==> config.mk <==
export PLATFORM = asap7
export DESIGN_NAME = multi_lane_flag_generator
export DESIGN_NICKNAME = d
export VERILOG_FILES = /design/src/rtl/multi_lane_flag_generator.sv
export SDC_FILE = /design/constraint.sdc
export NUM_CORES = 1
export LEC_CHECK = 0
export BUFFER_PORTS_ARGS = -buffer_cell BUFx2_ASAP7_75t_R
export CORE_MARGIN = 1.2
export CORE_UTILIZATION = 53
export CORNER = WC
export DETAILED_ROUTE_END_ITERATION = 6
export HOLD_SLACK_MARGIN = 10.0
export PLACE_DENSITY = 0.84
export SLEW_MARGIN = 20
export SYNTH_ARGS = -nofsm -noshare
export SYNTH_HDL_FRONTEND = slang
export SYNTH_SLANG_ARGS = --single-unit
==> constraint.sdc <==
# times in ps, capacitances in fF
create_clock -name clock -period 440 [get_ports clock]
set_clock_uncertainty 5 [all_clocks]
set_input_delay 44 -clock clock [delete_from_list [all_inputs] [get_ports clock]]
set_output_delay 44 -clock clock [all_outputs]
set_load 10 [all_outputs]
==> src/rtl/multi_lane_flag_generator.sv <==
// Per-lane DDR training data-quality monitor: sticky noise/transition flags,
// saturating per-lane noise counters and a settle phase before monitoring.
module multi_lane_flag_generator #(
    parameter int NUM_LANES     = 8,
    parameter int DATA_WIDTH    = 2,
    parameter int STABLE_CYCLES = 4,
    parameter int CNT_WIDTH     = 8
) (
    input  logic                            clock,
    input  logic                            reset_n,
    input  logic [NUM_LANES*DATA_WIDTH-1:0] data,
    input  logic                            enable,
    input  logic                            sample,
    input  logic                            clear_flags,
    output logic [NUM_LANES-1:0]            lane_noise_flag,
    output logic [NUM_LANES-1:0]            lane_transition_flag,
    output logic [NUM_LANES-1:0]            lane_flag,
    output logic                            any_flag,
    output logic [NUM_LANES*CNT_WIDTH-1:0]  noise_count,
    output logic                            settled,
    output logic [1:0]                      state
);

    // state   | meaning
    // IDLE    | monitor off, waiting for enable
    // SETTLE  | waiting for STABLE_CYCLES consecutive all-lane-stable cycles
    // MONITOR | noise detection and sample capture active
    typedef enum logic [1:0] {
        IDLE    = 2'd0,
        SETTLE  = 2'd1,
        MONITOR = 2'd2
    } state_t;

    localparam int SCW = $clog2(STABLE_CYCLES + 1);
    localparam logic [CNT_WIDTH-1:0] CNT_MAX = '1;

    state_t                                    state_q, state_d;
    logic [SCW-1:0]                            stab_q, stab_d;
    logic [NUM_LANES-1:0][DATA_WIDTH-1:0]      data0_q, data1_q;
    logic [NUM_LANES-1:0][DATA_WIDTH-1:0]      snap0_q, snap0_d, snap1_q, snap1_d;
    logic [NUM_LANES-1:0][CNT_WIDTH-1:0]       cnt_q, cnt_d;
    logic [NUM_LANES-1:0]                      noise_q, noise_d, trans_q, trans_d;
    logic [1:0]                                vcnt_q, vcnt_d;
    logic                                      sample_q;
    logic [NUM_LANES-1:0]                      unstable;
    logic                                      capture;

    always_comb begin
        for (int i = 0; i < NUM_LANES; i++) begin
            unstable[i] = |(data0_q[i] ^ data1_q[i]);
        end
    end

    always_comb begin
        state_d = state_q;
        stab_d  = stab_q;
        case (state_q)
            IDLE: begin
                if (enable) begin
                    state_d = SETTLE;
                    stab_d  = '0;
                end
            end
            SETTLE: begin
                if (|unstable) begin
                    stab_d = '0;
                end else if (stab_q == SCW'(STABLE_CYCLES)) begin
                    state_d = MONITOR;
                end else begin
                    stab_d = stab_q + 1'b1;
                end
            end
            MONITOR: ;
            default: state_d = IDLE;
        endcase
        if (!enable) begin
            state_d = IDLE;
            stab_d  = '0;
        end
    end

    assign capture = sample && !sample_q && (state_q == MONITOR);

    always_comb begin
        noise_d = noise_q;
        cnt_d   = cnt_q;
        trans_d = trans_q;
        snap0_d = snap0_q;
        snap1_d = snap1_q;
        vcnt_d  = vcnt_q;
        if (state_q == MONITOR) begin
            for (int i = 0; i < NUM_LANES; i++) begin
                if (unstable[i]) begin
                    noise_d[i] = 1'b1;
                    if (cnt_q[i] != CNT_MAX) cnt_d[i] = cnt_q[i] + 1'b1;
                end
            end
        end
        if (capture) begin
            snap1_d = snap0_q;
            snap0_d = data1_q;
            if (vcnt_q != 2'd2) vcnt_d = vcnt_q + 2'd1;
        end
        if (vcnt_q == 2'd2) begin
            for (int i = 0; i < NUM_LANES; i++) begin
                if (snap0_q[i] != snap1_q[i]) trans_d[i] = 1'b1;
            end
        end
        if (!enable) vcnt_d = '0;
        // clear takes priority over any same-cycle set or increment
        if (clear_flags) begin
            noise_d = '0;
            cnt_d   = '0;
            trans_d = '0;
            snap0_d = '0;
            snap1_d = '0;
            vcnt_d  = '0;
        end
    end

    always_ff @(posedge clock or negedge reset_n) begin
        if (!reset_n) begin
            state_q  <= IDLE;
            stab_q   <= '0;
            data0_q  <= '0;
            data1_q  <= '0;
            snap0_q  <= '0;
            snap1_q  <= '0;
            cnt_q    <= '0;
            noise_q  <= '0;
            trans_q  <= '0;
            vcnt_q   <= '0;
            sample_q <= 1'b0;
        end else begin
            state_q  <= state_d;
            stab_q   <= stab_d;
            data0_q  <= data;
            data1_q  <= data0_q;
            snap0_q  <= snap0_d;
            snap1_q  <= snap1_d;
            cnt_q    <= cnt_d;
            noise_q  <= noise_d;
            trans_q  <= trans_d;
            vcnt_q   <= vcnt_d;
            sample_q <= sample;
        end
    end

    assign lane_noise_flag      = noise_q;
    assign lane_transition_flag = trans_q;
    assign lane_flag            = noise_q | trans_q;
    assign any_flag             = |lane_flag;
    assign noise_count          = cnt_q;
    assign settled              = (state_q == MONITOR);
    assign state                = state_q;

endmodule

* Word level (Yosys, flattened, before mapping)
Cells that the tools add are included. W data, S select, Z words.
Storage, ports and cells: register bits after elaboration 152, bits of input ports 21, output and inout bits 92, word-level logic and storage cells 229
Cells by class: $add $sub $neg 10, eq/ne operators 28, mux-type cells 54, bitwise gates (word level) 9, reduce and logical (&&, ||, !) cells 68
Operators with widths (number):
- $mux W8 | 20
- $mux W64 | 2
- $add A8 B1 Y8 const B | 8
- $mux W16 | 4
- $ne A8 B8 Y1 const B | 8
- $reduce_bool A2 Y1 | 27
- $reduce_and A2 Y1 | 18
- $reduce_and A3 Y1 | 9
- $mux W1 | 16
- $ne A2 B2 Y1 | 8
- $reduce_or A16 Y1 | 1
- $reduce_or A2 Y1 | 8
- $xor A2 B2 Y2 | 8
- $mux W2 | 7
- $mux W3 | 3
- $ne A3 B1 Y1 const B | 3
- $or A8 B8 Y8 | 1
- $reduce_or A8 Y1 | 1
- $ne A3 B3 Y1 const B | 2
- $pmux W2 S3 | 1
- $pmux W3 S2 | 1
- $eq A2 B2 Y1 const B | 2
- $ne A2 B2 Y1 const B | 2
- $ne A4 B4 Y1 const B | 1
- other kinds (7) | 8

* Logic depth before layout (Yosys ltp)
Gate-level depths: netlist of run 1.
depth in word-level cells 6, gate-level depth with buffers 9, depth with buffers taken out 5

* Least setup slack after synthesis of run 1
OpenSTA, ideal clock, no wires.
path kind reg-to-reg, start register state_q[1], in the netlist state[1], end register cnt_q (netlist bit noise_count[43]), setup time 32.4 ps, arrival time 430.2 ps, data required time 402.6 ps, setup slack -27.7 ps, stages on the path, launching flop included 8, path through DFFASRHQNx1 -> INVx1 -> BUFx2 -> OA211x2 -> AND4x2 -> AO21x1 -> OA211x2 -> BUFx6f
On the way: longest elaborated chain between the ends 3
Ends and longest elaborated chain:
- from (decl) | RTL line 37 | state_t state_q, state_d;
- from (signal assigned) | RTL line 135 | state_q <= state_d;
- $eq A2 B2 Y1 | RTL line 91 | if (state_q == MONITOR) begin
- $reduce_bool A2 Y1 (no source line)
- $reduce_and A3 Y1 (no source line)
- to (signal assigned) | RTL line 141 | cnt_q <= cnt_d;
- to (decl) | RTL line 41 | logic [NUM_LANES-1:0][CNT_WIDTH-1:0] cnt_q, cnt_d;
No other way between the ends. A chain may end at the register's enable or synchronous reset.

* Worst setup path after layout of run 1
start register noise_q[3], in the netlist lane_noise_flag[3], end output any_flag
On the way: longest elaborated chain between the ends 2
Ends and longest elaborated chain:
- from (decl) | RTL line 42 | logic [NUM_LANES-1:0] noise_q, noise_d, trans_q, trans_d;
- from (signal assigned) | RTL line 142 | noise_q <= noise_d;
- $or A8 B8 Y8 | RTL line 151 | assign lane_flag = noise_q | trans_q;
- $reduce_or A8 Y1 | RTL line 152 | assign any_flag = |lane_flag;
- to (decl) | RTL line 18 | output logic any_flag,
No other way between the ends.

==> qor.txt, run 1 <==
status -> complete, but fails checks
violated checks -> setup timing
area fraction of the dominant cell type after synthesis -> 52.2%
I/O pins -> 113
CP Max Fanout -> 2
P_sw -> 0.173 mW
P_int -> 0.356 mW
startpoint types -> flop
Post-Syn Area -> 110 um2
worst hold-check path type -> in -> async
fin nets -> 1086
largest net degree at the start of global routing -> 68
Max Cap Viol -> 0
Routability Congestion -> 0.552
Num CTS Buffers -> 17
Worst EP arrival -> 434 ps
Tot GR Track Use -> 9.65%
Starting Density -> 54.7%
routed wire length -> 2230 um
via count -> 7637
Worst Setup Slack post-DPL -> 21.9 ps
Main synth FF type -> DFFASRHQNx1
DRC errors left -> 0
setup violators final -> 1
Die Span Y -> 16.8 um
PD cells -> 3800 nW/um2
Ys Warns -> 1
Distinct cells, synth -> 32
DIE WIDTH -> 16.8 um
Site Rows -> 52
maximum VDD drop -> 2.27 mV
first-pass GRT wire length -> 3500 um
vias in the first global route -> 7035
Initial DRC Count -> 186
Synth area leader -> DFFASRHQNx1
total negative slack -> -42.9 ps
share of cells above drive strength 1 -> 43.0%
Tmin final -> 483 ps
worst skew pair latency -> 126 ps
antenna fix cells -> 0
routed len/inst -> 1.89 um
CP required -> 391 ps
max frequency -> 2.07 GHz
# fillers -> 926
critical path endpoint category -> output pin
Leakage -> 1610 nW
Comb power frac -> 8.3%
RSZ-0062 raised after global routing -> true
Final Hold Vio Count -> 0
Synth Area per Inst -> 0.154 um2
Setup Crit Path Kind -> reg -> out
TritonCTS clock tree -> done
synthesis-stage register bit count -> 152
area grow syn2layout -> 26.4%
Hold WS -> 10.1 ps
Post-Synthesis Cells -> 717
First-pass DRT Iterations -> 4
Flop pwr share -> 37.2%
Rel. slew slack -> 38.0%
CORE AREA -> 202 um2
CTS clock-pin slew for the worst setup and hold paths -> 27 ps
worst-margin pin slew -> 198 ps
most common cell in the netlist -> DFFASRHQNx1
sequential area share after synthesis -> 52.2%
dpl hpwl -> 1570 um
CTS Buffer Depth -> 2
die area -> 283 um2
ys async rst share -> 100%
Setup WS post-layout -> -42.9 ps
sw frac -> 32.6%
clock share of power -> 54.6%
vias per inst -> 6.46
Root Buffer -> BUFx4
PortBufs -> 112
count of final max-slew check failures -> 0
Overall Power -> 0.530 mW
most frequent cells after synthesis -> DFFASRHQNx1 (152), INVx1 (126), NAND2x1 (50)
Period Utilization, post-route -> 110%
CTS H-tree depth -> 4
grt total ovfl -> 0
dominant cells by area after synthesis -> DFFASRHQNx1 (52%), XNOR2x2 (7.0%), INVx1 (5.0%)
clk sinks -> 152
ANT nets after route -> 0
[critical path, cell delays in order, from the launching register on]
cell and delay [ps]:
DFFASRHQNx1 105, NAND2x1 27, NOR2x1 20, AND5x1 65, AND3x1 39, INVx1 16
BUFx6f 35
[worst paths after layout]
check	from	endpoint	slack, ps	cells after the start
max reg2reg	noise_count[17]	noise_count[22]	14	5
min	reset_n	data1_q[11]	10	5
max	lane_noise_flag[3]	any_flag	-43	6
min reg2reg	data0_q[3]	data1_q[3]	69	1
min in group clock	data[2]	data0_q[2]	17	5
max in group asynchronous	reset_n	lane_noise_flag[3]	320	5
[metal layers]
layer	global-route usage, %	routed length [um]	up-vias
M4	2.24	230	76
M3	20.7	1150	534
M7	0	0	-
M6	0	0	0
M1	-	-	2845
M2	21.7	786	4182
M5	2.40	60	0
[logic make-up (layout without fill, tap and decap cells)]
family / after synthesis / in the layout / share of synthesized area [%]
and+or+nand+nor: 195 / 195 / 17.5
DFF: 152 / 152 / 52.2
other: 1 / 152 / 0.0396
xor gates and xnor gates: 64 / 64 / 9.30
AOI/OAI and AO/OA: 115 / 115 / 11.2
buffers and inverters: 190 / 400 / 9.73
[through the flow]
stage | instances | util (%) | instance area [um2]
2_1_floorplan | 868 | - | 117
3_3_place_gp | 1066 | 62.8 | 127
3_5_place_dp | 1066 | 62.8 | 127
4_1_cts | 1180 | 69.1 | 139
5_1_grt | 1182 | 69.1 | 139
6_report | 1182 | 69.1 | 139
[cells in the final DEF (no fill, tap or decap), types with 8 or more instances in the layout]
master / instances
AND3x1: 16
OA211x2: 45
NAND2x1: 50
AND5x1: 8
OA21x2: 23
OR5x1: 10
AO21x1: 31
AND2x2: 42
INVx1: 124
OR4x1: 15
BUFx10: 16
AOI21x1: 10
XNOR2x2: 48
BUFx2: 226
NOR2x1: 15
NOR3x1: 13
XOR2x2: 16
DFFASRHQNx1: 152
TIEHIx1: 152
AND4x1: 9
[sequential cells by signal (all words and copies together), names as in the netlist]
register              count
noise_count              64
data0_q                  16
data1_q                  16
snap0_q                  16
snap1_q                  16
lane_noise_flag           8
lane_transition_flag      8
stab_q                    3
state                     2
vcnt_q                    2
sample_q                  1
[repair_timing]
item	CTS	global route
hold buffers	80	1
setup endpoints to repair	3	1
pin swaps	2	0
setup buffers	2	1
endpoints found under the hold margin	118	1
[power by group through the flow]
stage               Clock (mW)  Combinational (mW)  Sequential (mW)
CTS                      0.291              0.0424            0.197
floorplan                    0              0.0217            0.201
global placement             0              0.0326            0.202
global route             0.304              0.0465            0.197
finish                   0.289              0.0438            0.197
detailed placement           0              0.0327            0.202
[layout make-up]
class,instances,area (um2),area share (%)
sequential,152,57.6,41.3
inverter,129,5.73,4.11
multi-input combinational,374,42.0,30.1
clock inverter,14,2.86,2.05
tap,104,3.03,2.18
timing repair buffer,239,18.1,13.0
tie,152,6.65,4.77
clock buffer,18,3.44,2.47
Note: power is estimated with default switching activity, not from simulation.
==> run 2, diff against run 1 <==
- SKIP_CTS_REPAIR_TIMING: default -> 1
==> qor.txt, run 2 (same netlist as run 1, synthesis figures left out) <==
Setup WS post-layout -> -44.2 ps (-1.37 ps)
share of cells above drive strength 1 -> 43.7% (+0.63 points)
CTS H-tree depth -> 4 (unchanged)
Worst EP arrival -> 435 ps (about the same)
# fillers -> 919 (-0.76%)
worst skew pair latency -> 126 ps (about the same)
crit-path cells -> NAND2x1 > NOR2x1 > AND5x1 > AND3x1 > INVx1 > BUFx6f
grt total ovfl -> 0 (unchanged)
Tmin final -> 484 ps (+1.37 ps)
routed wl M4 -> 217 um (-5.7%)
vias per inst -> 6.43 (-0.46%)
largest net degree at the start of global routing -> 72 (+5.9%)
Num CTS Buffers -> 17 (unchanged)
CP Max Fanout -> 2 (unchanged)
violated checks -> setup timing
worst hold-check path type -> in -> reg
Initial DRC Count -> 190 (+2.2%)
via count -> 7679 (+0.55%)
fin nets -> 1098 (+1.1%)
vias in the first global route -> 6533 (-7.1%)
Multi-input gate area -> 42.0 um2 (unchanged)
slowest CP cell -> DFFASRHQNx1
DRC errors left -> 0 (unchanged)
area grow syn2layout -> 27.2%
CTS Buffer Depth -> 2 (unchanged)
Post-Place Cell Area -> 127 um2 (unchanged)
routed len/inst -> 1.85 um (-2.2%)
TritonCTS clock tree -> done
PD cells -> 3790 nW/um2 (-0.43%)
Tot GR Track Use -> 8.87% (-0.78 points)
slowest stage delay, CP -> 106 ps (about the same)
M3 Wirelength -> 1130 um (-1.7%)
die area -> 283 um2 (unchanged)
Rel. slew slack -> 37.8% (-0.20 points)
fin area -> 140 um2 (+0.66%)
I/O pins -> 113 (unchanged)
maximum VDD drop -> 2.29 mV (+0.82%)
routed wire length -> 2210 um (-1.2%)
Root Buffer -> BUFx4
total negative slack -> -44.2 ps (-1.37 ps)
clk sinks -> 152 (unchanged)
DIE WIDTH -> 16.8 um (unchanged)
Starting Density -> 54.7% (unchanged)
CP required -> 391 ps (about the same)
max FFs per register -> 64 (unchanged)
commonest non-fill, non-tap cell in the layout -> BUFx2
Routability Congestion -> 0.552 (unchanged)
most frequent cells in the layout -> BUFx2 (235), DFFASRHQNx1 (152), TIEHIx1 (152)
CTS clock-pin slew for the worst setup and hold paths -> 26 ps (about the same)
first-pass GRT wire length -> 3240 um (-7.7%)
worst-margin pin slew -> 199 ps (+0.639 ps)
Leakage -> 1630 nW (+0.91%)
dpl hpwl -> 1570 um (unchanged)
setup violators final -> 1 (unchanged)
Die Span Y -> 16.8 um (unchanged)
Register Area -> 57.6 um2 (unchanged)
Site Rows -> 52 (unchanged)
ANT nets after route -> 0 (unchanged)
count of final max-slew check failures -> 0 (unchanged)
antenna fix cells -> 0 (unchanged)
CORE AREA -> 202 um2 (unchanged)
startpoint types -> flop
First-pass DRT Iterations -> 4 (unchanged)
PortBufs -> 112 (unchanged)
max frequency -> 2.07 GHz (-0.28%)
RSZ-0062 raised after global routing -> true
status -> complete, but fails checks
Period Utilization, post-route -> 110% (+0.31 points)
Max Cap Viol -> 0 (unchanged)
critical path endpoint category -> output pin
wl on M2 -> 796 um (+1.3%)
Final Hold Vio Count -> 0 (unchanged)
Setup Crit Path Kind -> reg -> out
-- run 2: cell count changes in the layout (fill, tap and decap cells not counted) --
cell / before / now
BUFx2: 226 / 235
BUFx3: 4 / 7
-- run 2: layout make-up --
| cell class | count | area share (%) |
|---|---|---|
| Tap cell | 104 | 2.16 |
| Clock inverter | 14 | 2.04 |
| Multi-Input combinational cell | 374 | 29.9 |
| Tie cell | 152 | 4.74 |
| Inverter | 129 | 4.08 |
| Clock buffer | 18 | 2.45 |
| Timing Repair Buffer | 251 | 13.5 |
| Sequential cell | 152 | 41.1 |
-- run 2: final timing paths --
kind	startpoint	to	slack (ps)	cells after the start
worst max-delay path	lane_noise_flag[3]	any_flag	-44	6
worst min-delay path	clear_flags	noise_count[22]	11	4
worst max register to register	state[0]	noise_count[14]	10	6
worst min register to register	data0_q[3]	data1_q[3]	69	1
max in group asynchronous	reset_n	data1_q[6]	290	7
min in group asynchronous	reset_n	data1_q[7]	29	6
-- run 2: worst max-delay path: cells and delay by family, from the launching register on --
family	cells	cell delay, ps
flip-flops	1	106
AND/OR/NAND/NOR	4	152
buffers and inverters	2	51
-- run 2: metrics by stage --
step / cells / setup WS (ps) / power (mW) / hold slack (ps) / utilization [%]
2_1_floorplan: 868 / 1.39 / 0.223 / 10.8 / -
3_3_place_gp: 1066 / 27.2 / 0.234 / 45.8 / 62.8
3_5_place_dp: 1066 / 21.9 / 0.235 / 45.9 / 62.8
4_1_cts: 1098 / -64.0 / 0.521 / -90.6 / 65.9
5_1_grt: 1194 / -61.8 / 0.549 / 10.6 / 69.6
6_report: 1194 / -44.2 / 0.532 / 10.6 / 69.6
-- run 2: metal layers --
| metal | share of wire, % | track usage, % | vias to the layer above |
|---|---|---|---|
| M7 | 0 | 0 | - |
| M6 | 0.23 | 0 | 0 |
| M5 | 2.4 | 2.18 | 5 |
| M4 | 9.8 | 2.18 | 73 |
| M3 | 51 | 18.3 | 514 |
| M2 | 36 | 20.7 | 4218 |
| M1 | - | - | 2869 |
-- run 2: report_power, final --
| part | leakage (nW) | switching [mW] | internal [mW] | total (mW) |
|---|---|---|---|---|
| sequential | 296 | 0.00330 | 0.194 | 0.197 |
| clock | 98.3 | 0.144 | 0.146 | 0.289 |
| combinational | 1230 | 0.0263 | 0.0175 | 0.0450 |
==> run 3, diff against run 2 <==
- CTS_BUF_LIST: default -> BUFx16f_ASAP7_75t_R
==> qor.txt, run 3 (same netlist as run 1, synthesis figures left out) <==
critical path endpoint category -> output pin
First-pass DRT Iterations -> 4 (unchanged)
crit path launch -> lane_noise_flag[3]
grt total ovfl -> 0 (unchanged)
first-pass GRT wire length -> 3260 um (+0.87%)
Starting Density -> 54.7% (unchanged)
Worst EP arrival -> 389 ps (-46 ps)
Die Span Y -> 16.8 um (unchanged)
Leakage -> 1630 nW (+0.31%)
dpl hpwl -> 1570 um (unchanged)
CORE AREA -> 202 um2 (unchanged)
sw frac -> 30.0% (-2.6 points)
clock share of power -> 61.7% (+7.3 points)
Period Utilization, post-route -> 99.5% (-11 points)
via count -> 7474 (-2.7%)
Num CTS Buffers -> 17 (unchanged)
Reg2Reg Setup Slack -> 16 ps (+5 ps)
worst reg-to-reg path cell count -> 5 (-1)
largest net degree at the start of global routing -> 72 (unchanged)
Root Buffer -> BUFx16f
CP required -> 391 ps (about the same)
maximum VDD drop -> 3.49 mV (+53%)
Initial DRC Count -> 188 (-1.1%)
P_int -> 0.434 mW (+22%)
status -> completed
DIE WIDTH -> 16.8 um (unchanged)
CP top delay family -> simple AND/OR/NAND/NOR gates
clk sinks -> 152 (unchanged)
max FFs per register -> 64 (unchanged)
area grow syn2layout -> 26.5%
I/O pins -> 113 (unchanged)
Overall Power -> 0.623 mW (+17%)
CTS H-tree depth -> 4 (unchanged)
crit-path cells -> NAND2x1 > NOR2x1 > AND5x1 > AND3x1 > INVx1 > BUFx6f
max frequency -> 2.28 GHz (+11%)
Routability Congestion -> 0.552 (unchanged)
origin of the critical flop-to-flop path -> noise_count[9]
# fillers -> 892 (-2.9%)
PortBufs -> 112 (unchanged)
P_sw -> 0.187 mW (+7.9%)
final core occ -> 69.2% (-0.40 points)
Setup Crit Path Kind -> reg -> out
die area -> 283 um2 (unchanged)
Final Hold Vio Count -> 0 (unchanged)
Comb power frac -> 6.5% (-2.0 points)
CTS Buffer Depth -> 2 (unchanged)
Flop pwr share -> 31.8% (-5.3 points)
share of cells above drive strength 1 -> 41.6% (-2.1 points)
startpoint types -> flop
worst r2r dst -> noise_count[14]
Tot GR Track Use -> 9.01% (+0.14 points)
CP Max Fanout -> 2 (unchanged)
worst skew pair latency -> 87 ps (-39 ps)
Site Rows -> 52 (unchanged)
most frequent cells in the layout -> BUFx2 (201), DFFASRHQNx1 (152), TIEHIx1 (152)
Max Cap Viol -> 0 (unchanged)
routed wire length -> 2150 um (-2.4%)
commonest non-fill, non-tap cell in the layout -> BUFx2
RSZ-0062 raised after global routing -> true
total negative slack -> 0 ps (+44.2 ps)
routed len/inst -> 1.86 um (+0.67%)
fin nets -> 1061 (-3.4%)
slowest CP cell -> DFFASRHQNx1
TritonCTS clock tree -> done
worst-margin pin slew -> 187 ps (-11.6 ps)
slowest stage delay, CP -> 104 ps (-2 ps)
Tmin final -> 438 ps (-46.4 ps)
DRC errors left -> 0 (unchanged)
worst hold-check path type -> in -> async
count of final max-slew check failures -> 0 (unchanged)
Rel. slew slack -> 41.5% (+3.6 points)
ANT nets after route -> 0 (unchanged)
worst path buffer plus inverter count -> 2 (unchanged)
setup violators final -> 0 (-1)
antenna fix cells -> 0 (unchanged)
vias per inst -> 6.46 (+0.44%)
PD cells -> 4470 nW/um2 (+18%)
CTS clock-pin slew for the worst setup and hold paths -> 18 ps (-8 ps)
vias in the first global route -> 6575 (+0.64%)
## run 3: cell count changes in the layout (fill, tap and decap cells not counted), sizes merged
cell  change
BUF      -38
INV       +1
## run 3: area by class of cell
| cell class | instances | area [um2] | area share [%] |
|---|---|---|---|
| clock buffers | 17 | 5.45 | 3.91 |
| clock inverters | 15 | 2.90 | 2.08 |
| inverters | 129 | 5.73 | 4.11 |
| multi-input cells | 374 | 41.9 | 30.1 |
| flip-flops and latches | 152 | 57.6 | 41.3 |
| well taps | 104 | 3.03 | 2.17 |
| tie cells | 152 | 6.65 | 4.77 |
| repair buffers | 214 | 16.2 | 11.6 |
## run 3: through the flow
stage | worst slack [ps] | cells | instance area, um2 | hold WS [ps]
final | 2.14 | 1157 | 140 | 13.8
after CTS | -19.2 | 1098 | 135 | -49.1
after detailed placement | 21.9 | 1066 | 127 | 45.9
after floorplan | 1.39 | 868 | 117 | 10.8
after global routing | -10.3 | 1157 | 140 | 16.9
after global placement | 27.2 | 1066 | 127 | 45.8
## run 3: worst max path at each step
stage                                 end  slack, ps  depth (start not counted)
after floorplan           noise_count[11]          1                          6
after global placement    noise_count[22]         27                          5
after detailed placement  noise_count[22]         22                          5
after CTS                        any_flag        -19                          6
after global routing             any_flag        -10                          6
final                            any_flag          2                          6
## run 3: power by group through the flow
stage | logic (mW) | clock network, mW | registers [mW]
finish | 0.0406 | 0.384 | 0.198
global route | 0.0433 | 0.399 | 0.198
CTS | 0.0330 | 0.386 | 0.198
detailed placement | 0.0327 | 0 | 0.202
global placement | 0.0326 | 0 | 0.202
floorplan | 0.0217 | 0 | 0.201
## run 3: metal layers
metal	GRT usage, %	vias to the layer above	wire [um]	part of all wire (%)
M1	-	2795	-	-
M2	20.8	4086	765	36
M3	18.4	520	1110	51
M4	2.53	73	222	10
M5	2.39	0	56	2.6
M6	0	0	0	0
M7	0	-	0	0
## run 3: worst register-to-register path, stage delays in order (launching register included)
cell         delay [ps]
DFFASRHQNx1         101
OR4x1                65
OR5x1                88
NAND2x1              44
OR5x2                50
AND3x1               36
